[config.mk]
export PLATFORM = asap7
export DESIGN_NAME = uart_rx_ctrl
export DESIGN_NICKNAME = d
export VERILOG_FILES = /design/src/rtl/uart_rx_ctrl.sv
export SDC_FILE = /design/constraint.sdc
export NUM_CORES = 1
export LEC_CHECK = 0
export ABC_AREA = 1
export BUFFER_PORTS_ARGS = -buffer_cell BUFx2_ASAP7_75t_R
export CAP_MARGIN = 20
export CORE_MARGIN = 2
export CORE_UTILIZATION = 55
export CORNER = TC
export CTS_BUF_LIST = BUFx2_ASAP7_75t_R
export DETAILED_ROUTE_END_ITERATION = 8
export GPL_ROUTABILITY_DRIVEN = 0
export PLACE_DENSITY = 0.8
export SETUP_SLACK_MARGIN = 5.0
export SYNTH_ARGS = -nofsm -noshare
export SYNTH_HDL_FRONTEND = slang
export SYNTH_SLANG_ARGS = --single-unit
[constraint.sdc]
# times in ps, capacitances in fF
create_clock -name clk -period 270 [get_ports clk]
set_input_delay 54 -clock clk [delete_from_list [all_inputs] [get_ports clk]]
set_output_delay 54 -clock clk [all_outputs]
set_load 1 [all_outputs]
[src/rtl/uart_rx_ctrl.sv]
// uart_rx_ctrl: receive sequencer for an oversampled UART.
// Synchronizes rx, finds the start bit, samples every bit at mid-period with
// an oversample tick counter, assembles LSB-first data, checks the stop bit
// and hands words to the consumer through a rx_valid/rd_ack handshake.
// Optional feature: define UART_RX_PARITY_EN to add a parity bit between the
// data and stop bits (input parity_odd_sel: 0 = even, 1 = odd).
module uart_rx_ctrl #(
  parameter int DATA_BITS  = 8,
  parameter int OVERSAMPLE = 16
) (
  input  logic                 clk,
  input  logic                 reset,
  input  logic                 baud_tick,
  input  logic                 rx,
  input  logic                 rd_ack,
`ifdef UART_RX_PARITY_EN
  input  logic                 parity_odd_sel,
`endif
  output logic [DATA_BITS-1:0] rx_data,
  output logic                 rx_valid,
  output logic                 frame_err,
  output logic                 parity_err,
  output logic                 overrun,
  output logic                 busy
);

  localparam int CW = $clog2(OVERSAMPLE);
  localparam int BW = $clog2(DATA_BITS);
  localparam logic [CW-1:0] HALF_LAST = CW'(OVERSAMPLE / 2 - 1);
  localparam logic [CW-1:0] FULL_LAST = CW'(OVERSAMPLE - 1);
  localparam logic [BW-1:0] LAST_BIT  = BW'(DATA_BITS - 1);

  typedef enum logic [2:0] {
    S_IDLE,
    S_START,
    S_DATA,
`ifdef UART_RX_PARITY_EN
    S_PARITY,
`endif
    S_STOP,
    S_BREAK
  } state_t;

`ifdef UART_RX_PARITY_EN
  localparam state_t AFTER_DATA = S_PARITY;
`else
  localparam state_t AFTER_DATA = S_STOP;
`endif

  state_t                 state;
  state_t                 state_next;
  logic                   rx_meta;
  logic                   rxs;
  logic [CW-1:0]          cnt;
  logic [BW-1:0]          bit_idx;
  logic [DATA_BITS-1:0]   shreg;
  logic                   sample;
  logic                   load;
  logic                   ferr_set;
`ifdef UART_RX_PARITY_EN
  logic                   par_bit;
  logic                   par_bad;
  logic                   perr_set;
`endif

  // Two-flop synchronizer; resets to the idle (high) line level.
  always_ff @(posedge clk or negedge reset) begin
    // NOTE: sequential state uses non-blocking assignments so every flop samples pre-edge values.
    if (!reset) begin
      rx_meta <= 1'b1;
      rxs     <= 1'b1;
    end else begin
      rx_meta <= rx;
      rxs     <= rx_meta;
    end
  end

  // State register.
  always_ff @(posedge clk or negedge reset) begin
    if (!reset) state <= S_IDLE;
    else        state <= state_next;
  end

  // Next-state logic: each sampling state advances only on its sample point.
  always_comb begin
    state_next = state;
    case (state)
      S_IDLE:   if (!rxs) state_next = S_START;
      S_START:  if (sample) state_next = rxs ? S_IDLE : S_DATA;
      S_DATA:   if (sample && (bit_idx == LAST_BIT)) state_next = AFTER_DATA;
`ifdef UART_RX_PARITY_EN
      S_PARITY: if (sample) state_next = S_STOP;
`endif
      S_STOP:   if (sample) state_next = rxs ? S_IDLE : S_BREAK;
      S_BREAK:  if (rxs) state_next = S_IDLE;
      default:  state_next = S_IDLE;
    endcase
  end

`ifdef UART_RX_PARITY_EN
  // Received parity must make the total count of ones even (odd when selected).
  assign par_bad = ((^shreg) ^ par_bit) != parity_odd_sel;
`endif

  // Output decode: sample points and the actions taken at the stop sample.
  always_comb begin
    // NOTE: every combinational output gets a default first, so no path can infer a latch.
    sample   = 1'b0;
    load     = 1'b0;
    ferr_set = 1'b0;
`ifdef UART_RX_PARITY_EN
    perr_set = 1'b0;
`endif
    case (state)
      S_START:  sample = baud_tick && (cnt == HALF_LAST);
      S_DATA:   sample = baud_tick && (cnt == FULL_LAST);
`ifdef UART_RX_PARITY_EN
      S_PARITY: sample = baud_tick && (cnt == FULL_LAST);
`endif
      S_STOP:   sample = baud_tick && (cnt == FULL_LAST);
      default:  sample = 1'b0;
    endcase
    if ((state == S_STOP) && sample) begin
      ferr_set = !rxs;
`ifdef UART_RX_PARITY_EN
      perr_set = par_bad;
      load     = rxs && !par_bad;
`else
      load     = rxs;
`endif
    end
  end

  // Tick counter, bit index and shift register.
  always_ff @(posedge clk or negedge reset) begin
    if (!reset) begin
      cnt     <= '0;
      bit_idx <= '0;
      shreg   <= '0;
`ifdef UART_RX_PARITY_EN
      par_bit <= 1'b0;
`endif
    end else begin
      // Restart timing on every state entry and after every sample.
      if ((state_next != state) || sample || (state == S_IDLE) || (state == S_BREAK))
        cnt <= '0;
      else if (baud_tick)
        cnt <= cnt + CW'(1);

      if (state == S_START)
        bit_idx <= '0;
      else if ((state == S_DATA) && sample)
        bit_idx <= bit_idx + BW'(1);

      // LSB arrives first, so shifting in at the MSB leaves it at bit 0.
      if ((state == S_DATA) && sample)
        shreg <= {rxs, shreg[DATA_BITS-1:1]};

`ifdef UART_RX_PARITY_EN
      if ((state == S_PARITY) && sample)
        par_bit <= rxs;
`endif
    end
  end

  // Consumer-facing registers: word, handshake, flags and busy.
  always_ff @(posedge clk or negedge reset) begin
    if (!reset) begin
      rx_data   <= '0;
      rx_valid  <= 1'b0;
      frame_err <= 1'b0;
      overrun   <= 1'b0;
      busy      <= 1'b0;
    end else begin
      frame_err <= ferr_set;
      overrun   <= load && rx_valid && !rd_ack;
      busy      <= (state_next != S_IDLE);
      // A fresh word wins over a same-cycle acknowledge.
      if (load) begin
        rx_data  <= shreg;
        rx_valid <= 1'b1;
      end else if (rd_ack && rx_valid) begin
        rx_valid <= 1'b0;
      end
    end
  end

`ifdef UART_RX_PARITY_EN
  // Parity error pulse, aligned with the cycle the word would have loaded.
  always_ff @(posedge clk or negedge reset) begin
    if (!reset) parity_err <= 1'b0;
    else        parity_err <= perr_set;
  end
`else
  assign parity_err = 1'b0;
`endif

endmodule

Yosys cells after proc, flatten, opt, wreduce, memory -nomap -nowiden:

Index checks and enable logic that the tools add are counted.

* flip-flop bits (word level): 32
* bits of input ports: 5
* output and inout bits: 13
* logic and storage cells: 57

* $add $sub $neg: 2
* eq/ne operators: 8
* muxes and demuxes: 17
* reductions and logical operators: 19

Operator list (count)
* 3-bit two-way mux: 8
* 3-bit one-hot mux with 5 select lines: 1
* 1-bit logical AND: 8
* 4-bit two-way mux: 2
* 3-bit by 2-bit == test with 1-bit output, second input constant: 2
* 3-bit == test, second input constant: 2
* 2-bit nonzero test: 3
* 4-bit by 1-bit adder with 4-bit output, second input constant: 1
* 4-bit by 3-bit == test with 1-bit output, second input constant: 1
* 4-bit == test, second input constant: 1
* 1-bit two-way mux: 4
* 3-bit by 1-bit adder with 3-bit output, second input constant: 1
* 3-bit by 1-bit == test with 1-bit output, second input constant: 1
* 3-bit logical NOT: 1
* 1-bit logical OR: 3
* 3-bit inequality test: 1
* 3-bit nonzero test: 1
* 1-bit logical NOT: 2
* 2-bit two-way mux: 1
* 1-bit one-hot mux with 2 select lines: 1
* 2-bit OR reduction: 1

Logic depth before layout (Yosys ltp):

Gate-level depths: netlist of run 1.

* depth after elaboration: 11
* depth in mapped cells: 9
* gate-level depth less buffers: 9

Worst setup path after synthesis of run 1:

OpenSTA, ideal clock, no wires.

* kind: reg2reg
* from: register state[2]
* to: register bit_idx[0]
* setup time: 24.3 ps
* arrival: 274.6 ps
* required time: 245.7 ps
* setup slack: -28.8 ps
* cell stages (with the launch flop): 9
* path buffers: 1
* period minus slack after synthesis: 298.8 ps
* path through: DFFASRHQNx1 > NAND3x2 > NOR2x1 > OAI21x1 > INVx4 > NAND2x2 > BUFx12f > OAI21x1 > AOI21x1

* word-level cells in the longest chain between the ends: 5

RTL lines
* start: declaration: line 50 `state_t state;`
* start signal: assignment: line 81 `else state <= state_next;`
* 3-bit by 2-bit == test with 1-bit output (on tied branches): line 114, 152
* 2-bit OR reduction (no line)
* 1-bit one-hot mux with 2 select lines: line 114 `case (state)`
* 1-bit logical AND: line 152 `else if ((state == S_DATA) && sample)`
* 2-bit nonzero test (no line)
* end signal: assignment: line 153 `bit_idx <= bit_idx + BW'(1);`
* end: declaration: line 55 `logic [BW-1:0] bit_idx;`

Several ways; a longest one is shown, not always the timed one.
A chain may end at the register's enable or synchronous reset.

Worst setup path in the final report of run 1:

* from: register state[1]
* to: register rx_data[2]

* word-level cells in the longest chain between the ends: 5

RTL lines
* 3-bit by 2-bit == test with 1-bit output (on tied branches): line 114, 123
* 2-bit OR reduction (no line)
* 1-bit one-hot mux with 2 select lines: line 114
* 1-bit logical AND (*): line 123 `if ((state == S_STOP) && sample) begin`
* 1-bit two-way mux (*): line 123
* end signal: assignment: line 180 `rx_data <= shreg;`
* end: declaration: line 19 `output logic [DATA_BITS-1:0] rx_data,`

Mark *: on every way between the ends. The rest lies on a longest branch, timed or not.

==> results of run 1 <==
worst paths after layout:
check                                          to  cells past startpoint                from
setup / recovery           rx_data[2]$_DFFE_PN0P_                      9  state[1]$_DFF_PN0_
hold / removal                  rx_meta$_DFF_PN1_                      2                  rx
setup reg to reg           rx_data[2]$_DFFE_PN0P_                      9  state[1]$_DFF_PN0_
hold reg to reg                     rxs$_DFF_PN1_                      1   rx_meta$_DFF_PN1_
max in group asynchronous           rxs$_DFF_PN1_                      1               reset
min in group asynchronous  rx_data[0]$_DFFE_PN0P_                      1               reset
layer usage:
| metal | vias up | GRT usage | wire, um |
|---|---|---|---|
| M3 | 89 | 0.100 | 228 |
| M7 | - | 0 | 0 |
| M2 | 845 | 0.0899 | 140 |
| M1 | 614 | - | - |
| M4 | 18 | 0.0163 | 31 |
| M6 | 0 | 0 | 0 |
| M5 | 0 | 0.0164 | 11 |
through the flow:
step / hold slack (ps) / util
after floorplan: 27.3 / -
after global placement: 46.9 / 0.724
after detailed placement: 47.0 / 0.724
after CTS: 13.9 / 0.763
after global routing: 10.2 / 0.775
final: 15.4 / 0.775
flip-flops by register name, summed over array words and instances (netlist names):
register   count
rx_data        8
shreg          8
cnt            4
bit_idx        3
state          3
busy           1
frame_err      1
overrun        1
rx_meta        1
rx_valid       1
rxs            1
cells in the mapped netlist (all sizes together):
cell type and count:
INV 33, DFFASRHQN 32, BUF 4, NAND3 2, TIELO 1, AO21 8
AND2 4, OR4 1, AOI21 4, NAND2 17, AND3 5, OAI21 8
TIEHI 1, AO22 1, OA21 10, NOR2 23, OR3 1, XNOR2 2
XOR2 4
power by group through the flow:
stage / clock, W / combinational [W] / sequential [W]
finish: 0.0000718 / 0.000183 / 0.000150
CTS: 0.0000732 / 0.000176 / 0.000150
floorplan: 0 / 0.000114 / 0.000156
detailed placement: 0 / 0.000169 / 0.000153
global route: 0.0000780 / 0.000192 / 0.000151
global placement: 0 / 0.000165 / 0.000153
cells by family after synthesis:
logic type,after synthesis,synth area share
and+or+nand+nor,53,0.214
DFF,32,0.514
xor gates and xnor gates,6,0.0408
buffers and inverters,37,0.0890
AOI/OAI and AO/OA,31,0.138
other,2,0.00371
layout make-up:
cell class	instances	area [um2]
tie cells	33	1.44
flip-flops and latches	32	12.1
well taps	46	1.34
fillers	198	9.04
multi-input cells	90	9.93
clock buffers	6	0.437
repair buffers	48	4.24
inverters	33	1.55
clock inverters	2	0.131
critical path: stages (launching register included):
cell and delay (ps):
DFFASRHQNx1 73, BUFx3 28, INVx1 13, AND3x1 38
INVx1 20, NOR2x1 20, NAND2x1 18, BUFx6f 28
NAND2x1 14, OA21x2 24
what timing repair did:
| item | CTS | global route |
|---|---|---|
| hold endpoints to repair | 1 | 0 |
| pin swaps | 11 | 6 |
| setup buffers | 4 | 4 |
| hold buffers | 1 | 0 |
| endpoints found under the setup margin | 20 | 23 |
| gates cloned | 2 | 0 |
| gates resized for setup | 10 | 3 |
==> out/summary.txt, run 1 <==
via/cell ratio = 5.40
die width = 10.5 um
Fin Clk Skew = 4.20 ps
Setup Total Neg Slack = -226 ps
H-tree levels = 2
DP HPWL = 302 um
Clk Latency, worst-skew pair = 51 ps
Final min period = 291 ps
setup slack at placement = -16.9 ps
synthesized area per cell = 0.147 um2
routed len/inst = 1.42 um
most frequent cells in the layout = DFFASRHQNx1, TIEHIx1, INVx1
post-route clock period utilization = 1.08
worst vdd ir = 5.46 mV
Core ar. = 40.2 um2
Pint = 0.000248 W
die span in y = 10.5 um
drt drc = 0
critical path data required time = 305 ps
combinational power share = 0.452
outcome = complete, but fails checks
final setup fails = 19
Total Routed Length = 412 um
sw frac = 0.388
Final Hold Viols = 0
IO Count = 18
Leak = 26.7 nW
Port Buffer Count = 16
DIE AREA = 111 um2
placed cell areas = 29.1 um2
Clock power frac = 0.177
R2R setup slack = -21 ps
Critical Path AT = 326 ps
post-synthesis sequential area ratio = 0.514
Clock transition at path regs = 31 ps
critical path fanouts, max = 6
critical path type = reg2reg
Root Buffer = BUFx2
Max-Cap Viols = 0
Sw Pwr = 0.000157 W
largest net degree at the start of global routing = 33
clock tree sinks = 32
share of layout cells above drive strength 1 = 0.381
Slew headroom = 0.558
Synth cell types = 26
Pre-antenna DRT Iters = 2
Mapped Cells = 161
Final Power = 0.000405 W
fin area = 31.2 um2
HP Class = in2reg
RSZ-0062 raised after global routing = yes
YS warnings = 1
Synth area leaders = DFFASRHQNx1, NOR2x1, NAND2x1, INVx1, OA21x2
Layout area overhead = 32.3%
Synth top area share = 0.514
total global routing track utilization = 0.0461
failing checks = setup timing
post-synthesis cell area = 23.6 um2
final worst slack = -21.0 ps
Iter 0 DRT Violations = 28
Clock Tree Buf Depth = 2
Slew Limit Fails = 0
TritonCTS Buffers = 5
Final ANT Viol Nets = 0
CTS tree = done
sequential power share = 0.370
Crit. End Element = register
flops & latches, synth = 32
Worst-Margin Slew = 141 ps
Cell Pwr Density = 13,000 mW/mm2
GRT overflow = 0
first-pass GRT wire length = 669 um
startpoint types = register
top cell type by total area after synthesis = DFFASRHQNx1
Finished Layout Cells = 290
DP Cell Count = 273
number of global-route vias before repair = 1,495
antenna cell count = 0
via count = 1,566
row cnt = 23
Initial Util = 0.586
fmax = 3440 MHz
Nets = 248
No activity file was read; power rests on OpenSTA's default activity.
==> run 2: changes to the inputs <==
--- a/config.mk
+++ b/config.mk
@@ -8,13 +8,13 @@
 export ABC_AREA = 1
 export BUFFER_PORTS_ARGS = -buffer_cell BUFx2_ASAP7_75t_R
 export CAP_MARGIN = 20
-export CORE_MARGIN = 2
-export CORE_UTILIZATION = 55
+export CORE_MARGIN = 0.75
+export CORE_UTILIZATION = 50
 export CORNER = TC
 export CTS_BUF_LIST = BUFx2_ASAP7_75t_R
 export DETAILED_ROUTE_END_ITERATION = 8
 export GPL_ROUTABILITY_DRIVEN = 0
-export PLACE_DENSITY = 0.8
+export PLACE_DENSITY = 0.74
 export SETUP_SLACK_MARGIN = 5.0
 export SYNTH_ARGS = -nofsm -noshare
 export SYNTH_HDL_FRONTEND = slang
==> out/summary.txt, run 2 (synthesis results as in run 1) <==
outcome = complete, but fails checks
failing checks = setup timing
critical path fanouts, max = 12
Iter 0 DRT Violations = 35
Setup Total Neg Slack = -156 ps
most frequent cells in the layout = DFFASRHQNx1, TIEHIx1, INVx1
critical path data required time = 305 ps
Clk Latency, worst-skew pair = 51 ps
combinational power share = 0.453
Clock Tree Buf Depth = 2
Leak = 25.9 nW
Layout area overhead = 31.4%
biggest regs = rx_data: 8 flops, shreg: 8 flops, cnt: 4 flops
RSZ-0062 raised after global routing = yes
Fin Clk Skew = 4.69 ps
routed len/inst = 1.24 um
DIE AREA = 70.0 um2
Critical Path AT = 317 ps
die span in y = 8.37 um
Sw Pwr = 0.000154 W
sw frac = 0.382
Initial Util = 0.510
largest net degree at the start of global routing = 33
CTS tree = done
Root Buffer = BUFx2
row cnt = 25
via count = 1,484
Final min period = 282 ps
Clock power frac = 0.179
drt drc = 0
critical path type = reg2reg
Worst-Margin Slew = 144 ps
DP HPWL = 266 um
Total Routed Length = 360 um
Slew headroom = 0.550
share of layout cells above drive strength 1 = 0.365
via/cell ratio = 5.10
Max-Cap Viols = 0
crit-path cells = NAND2x1, NAND2x1, NOR2x2, OAI21x1, NOR2x1, NAND2x1, BUFx6f, NAND2x1, OA21x2
GRT overflow = 0
Clock transition at path regs = 31 ps
most used cell, CP = NAND2x1
Final ANT Viol Nets = 0
clock tree sinks = 32
slowest stage delay, CP = 83 ps
Slew Limit Fails = 0
Cell Pwr Density = 13,000 mW/mm2
post-route clock period utilization = 1.04
Worst path slowest cell = DFFASRHQNx1
Port Buffer Count = 16
Final Hold Viols = 0
antenna cell count = 0
fmax = 3550 MHz
Pre-antenna DRT Iters = 2
Nets = 245
final setup fails = 19
sequential power share = 0.368
Pint = 0.000249 W
fill count = 260
worst vdd ir = 3.05 mV
Final Power = 0.000403 W
HP Class = in2reg
die width = 8.37 um
first-pass GRT wire length = 629 um
Core ar. = 46.3 um2
H-tree levels = 2
TritonCTS Buffers = 5
IO Count = 18
Crit. End Element = register
total global routing track utilization = 0.0731
final worst slack = -12.1 ps
number of global-route vias before repair = 1,425
startpoint types = register
## run 2: cell count changes in the layout (fill, tap and decap cells not counted), sizes merged
cell	before	now
BUF	54	51
## run 2: area by class of cell
| cell class | instances | area, um2 | area share |
|---|---|---|---|
| timing repair buffer | 45 | 4.04 | 0.130 |
| inverter | 33 | 1.55 | 0.0499 |
| clock buffer | 6 | 0.437 | 0.0141 |
| sequential | 32 | 12.1 | 0.391 |
| tap | 50 | 1.46 | 0.0470 |
| multi-input combinational | 90 | 9.81 | 0.317 |
| tie | 33 | 1.44 | 0.0466 |
| clock inverter | 2 | 0.131 | 0.00423 |
## run 2: layer usage
metal / up-vias / wire length [um] / GRT usage
M6: 0 / 0 / 0
M2: 816 / 138 / 0.156
M1: 608 / - / -
M7: - / 0 / 0
M5: 0 / 12 / 0.0268
M4: 15 / 22 / 0.0261
M3: 45 / 187 / 0.149
## run 2: power by group through the flow
stage | clock [W] | sequential (W) | combinational, W
detailed placement | 0 | 0.000152 | 0.000169
floorplan | 0 | 0.000156 | 0.000114
global placement | 0 | 0.000151 | 0.000166
global route | 0.0000773 | 0.000150 | 0.000192
CTS | 0.0000738 | 0.000148 | 0.000179
finish | 0.0000721 | 0.000148 | 0.000183
## run 2: path summary, 6_finish.rpt
check / from / end / slack (ps) / depth (start not counted)
setup / recovery: state[1]$_DFF_PN0_ / rx_data[3]$_DFFE_PN0P_ / -12 / 9
hold / removal: rx / rx_meta$_DFF_PN1_ / 15 / 2
setup reg to reg: state[1]$_DFF_PN0_ / rx_data[3]$_DFFE_PN0P_ / -12 / 9
hold reg to reg: rx_meta$_DFF_PN1_ / rxs$_DFF_PN1_ / 45 / 1
max in group asynchronous: reset / rx_meta$_DFF_PN1_ / 176 / 1
min in group asynchronous: reset / state[1]$_DFF_PN0_ / 23 / 1
## run 2: worst max-delay path: cells and delay by family (launching register included)
kind / cells / cell delay (ps)
AO/OA/AOI/OAI: 2 / 48
AND/OR/NAND/NOR: 6 / 108
buffers and inverters: 1 / 25
flip-flops: 1 / 83
## run 2: stage by stage
stage / hold WS [ps] / area [um2] / worst slack [ps] / cells / utilization
global placement: 47.0 / 29.3 / -2.06 / 277 / 0.632
finish: 15.3 / 31.0 / -12.1 / 291 / 0.670
detailed placement: 46.9 / 29.3 / -11.2 / 277 / 0.632
CTS: 14.0 / 30.6 / -12.6 / 291 / 0.662
floorplan: 27.3 / 24.9 / -25.4 / 192 / -
global route: 11.8 / 31.0 / -22.1 / 291 / 0.670
## run 2: repair_timing
item / 4_1_cts / 5_1_grt
setup endpoints to repair: 20 / 26
hold endpoints to repair: 1 / 0
setup buffers: 4 / 2
pin swaps: 9 / 11
hold buffers: 1 / 0
resized for setup: 5 / 6
gates cloned: 1 / 0
==> run 3: changes to the inputs <==
==> constraint.sdc (replaced) <==
# times in ps, capacitances in fF
create_clock -name clk -period 270 [get_ports clk]
set_input_delay 40.5 -clock clk [delete_from_list [all_inputs] [get_ports clk]]
set_output_delay 40.5 -clock clk [all_outputs]
set_load 1 [all_outputs]
==> out/summary.txt, run 3 (synthesis results as in run 1) <==
IO Count = 18
critical path type = reg2reg
Final Hold Viols = 0
largest net degree at the start of global routing = 24
most frequent cells in the layout = DFFASRHQNx1, TIEHIx1, INVx1
Final min period = 285 ps
die span in y = 8.37 um
clock tree sinks = 32
Iter 0 DRT Violations = 21
startpoint types = register
biggest regs = rx_data: 8 flops, shreg: 8 flops, cnt: 4 flops
Final ANT Viol Nets = 0
HP Class = in2reg
antenna cell count = 0
Nets = 250
via count = 1,565
Fin Clk Skew = 4.21 ps
fmax = 3500 MHz
Total Routed Length = 381 um
Finished Layout Cells = 296
post-route clock period utilization = 1.06
DIE AREA = 70.0 um2
routed wl M4 = 28 um
total global routing track utilization = 0.0762
Cell Pwr Density = 12,700 mW/mm2
CTS tree = done
final setup fails = 25
WL M3 = 203 um
drt drc = 0
critical path fanouts, max = 4
outcome = complete, but fails checks
row cnt = 25
Clk Latency, worst-skew pair = 52 ps
Core ar. = 46.3 um2
Critical Path AT = 320 ps
Crit. End Element = register
critical path data required time = 305 ps
placed cell areas = 29.2 um2
routed len/inst = 1.29 um
share of layout cells above drive strength 1 = 0.382
die width = 8.37 um
Clock Tree Buf Depth = 2
Port Buffer Count = 16
Clock transition at path regs = 34 ps
H-tree levels = 2
number of global-route vias before repair = 1,545
Root Buffer = BUFx2
first-pass GRT wire length = 654 um
RSZ-0062 raised after global routing = yes
Slew headroom = 0.782
Pre-antenna DRT Iters = 3
Slew Limit Fails = 0
hold slack = 3.30 ps
Layout area overhead = 33.8%
fin area = 31.6 um2
GRT overflow = 0
Setup Total Neg Slack = -226 ps
worst vdd ir = 2.40 mV
Initial Util = 0.510
via/cell ratio = 5.29
final worst slack = -15.5 ps
TritonCTS Buffers = 5
failing checks = setup timing
Worst-Margin Slew = 69.7 ps
Max-Cap Viols = 0
Util after Layout = 0.682
DP HPWL = 288 um
M2 WL = 136 um
DP Cell Count = 276
Leak = 27.4 nW
run 3: changes by cell type in the layout (fill, tap and decap cells not counted):
cell | before | now
BUFx2 | 23 | 26
BUFx3 | 22 | 19
BUFx6f | 6 | 10
INVx1 | 30 | 29
INVx2 | 2 | 3
INVx4 | 2 | 3
NAND2x1 | 16 | 14
NAND2x2 | 1 | 3
NAND3x1 | 0 | 1
NAND3x2 | 2 | 1
NOR2x1 | 15 | 16
NOR2x2 | 8 | 7
run 3: cell type report:
class                      count  area (um2)
inverter                      33        1.56
fill                         236        14.7
clock inverter                 3       0.219
timing repair buffer          50        4.65
multi-input combinational     90        9.74
tap                           50        1.46
tie                           33        1.44
clock buffer                   5       0.365
sequential                    32        12.1
run 3: power by group:
group          internal [W]  switching [W]  leakage (nW)  total (W)
logic             0.0000907      0.0000885          21.5   0.000179
registers          0.000132      0.0000165          5.33   0.000149
clock network     0.0000231      0.0000513         0.571  0.0000744
run 3: timing repair:
item / CTS / global route
setup buffers: 6 / 1
resized for setup: 8 / 7
hold endpoints to repair: 10 / 1
cloned: 1 / 0
hold buffers: 4 / 1
pin swaps: 8 / 9
endpoints found under the setup margin: 22 / 28
run 3: per-stage QoR:
step | total power, W | setup slack [ps]
floorplan | 0.000270 | -25.4
global placement | 0.000317 | -3.12
detailed placement | 0.000322 | -14.0
CTS | 0.000403 | -13.1
global route | 0.000418 | -21.8
finish | 0.000402 | -15.5
run 3: path summary, 6_finish.rpt:
kind | start | end | slack (ps) | cells past startpoint
setup / recovery | state[0]$_DFF_PN0_ | cnt[1]$_DFFE_PN0P_ | -15 | 9
hold / removal | rd_ack | overrun$_DFF_PN0_ | 3 | 3
setup reg to reg | state[0]$_DFF_PN0_ | cnt[1]$_DFFE_PN0P_ | -15 | 9
hold reg to reg | rx_meta$_DFF_PN1_ | rxs$_DFF_PN1_ | 43 | 1
max in group asynchronous | reset | shreg[2]$_DFFE_PN0P_ | 197 | 4
min in group asynchronous | reset | rx_meta$_DFF_PN1_ | 10 | 3
run 3: routing by layer:
metal,GRT usage,vias to the layer above,share of wire
M6,0,0,0
M3,0.165,64,0.53
M1,-,620,-
M7,0,-,0
M5,0.0306,0,0.031
M4,0.0255,14,0.073
M2,0.150,867,0.36
run 3: critical path, cell delays in order, from the launching register on:
cell and delay [ps]:
DFFASRHQNx1 82, BUFx3 32, NOR2x2 12, AOI21x1 12, OAI21x1 31, NOR2x1 26
BUFx3 23, AOI21x1 12, OAI21x1 21, NOR2x1 16
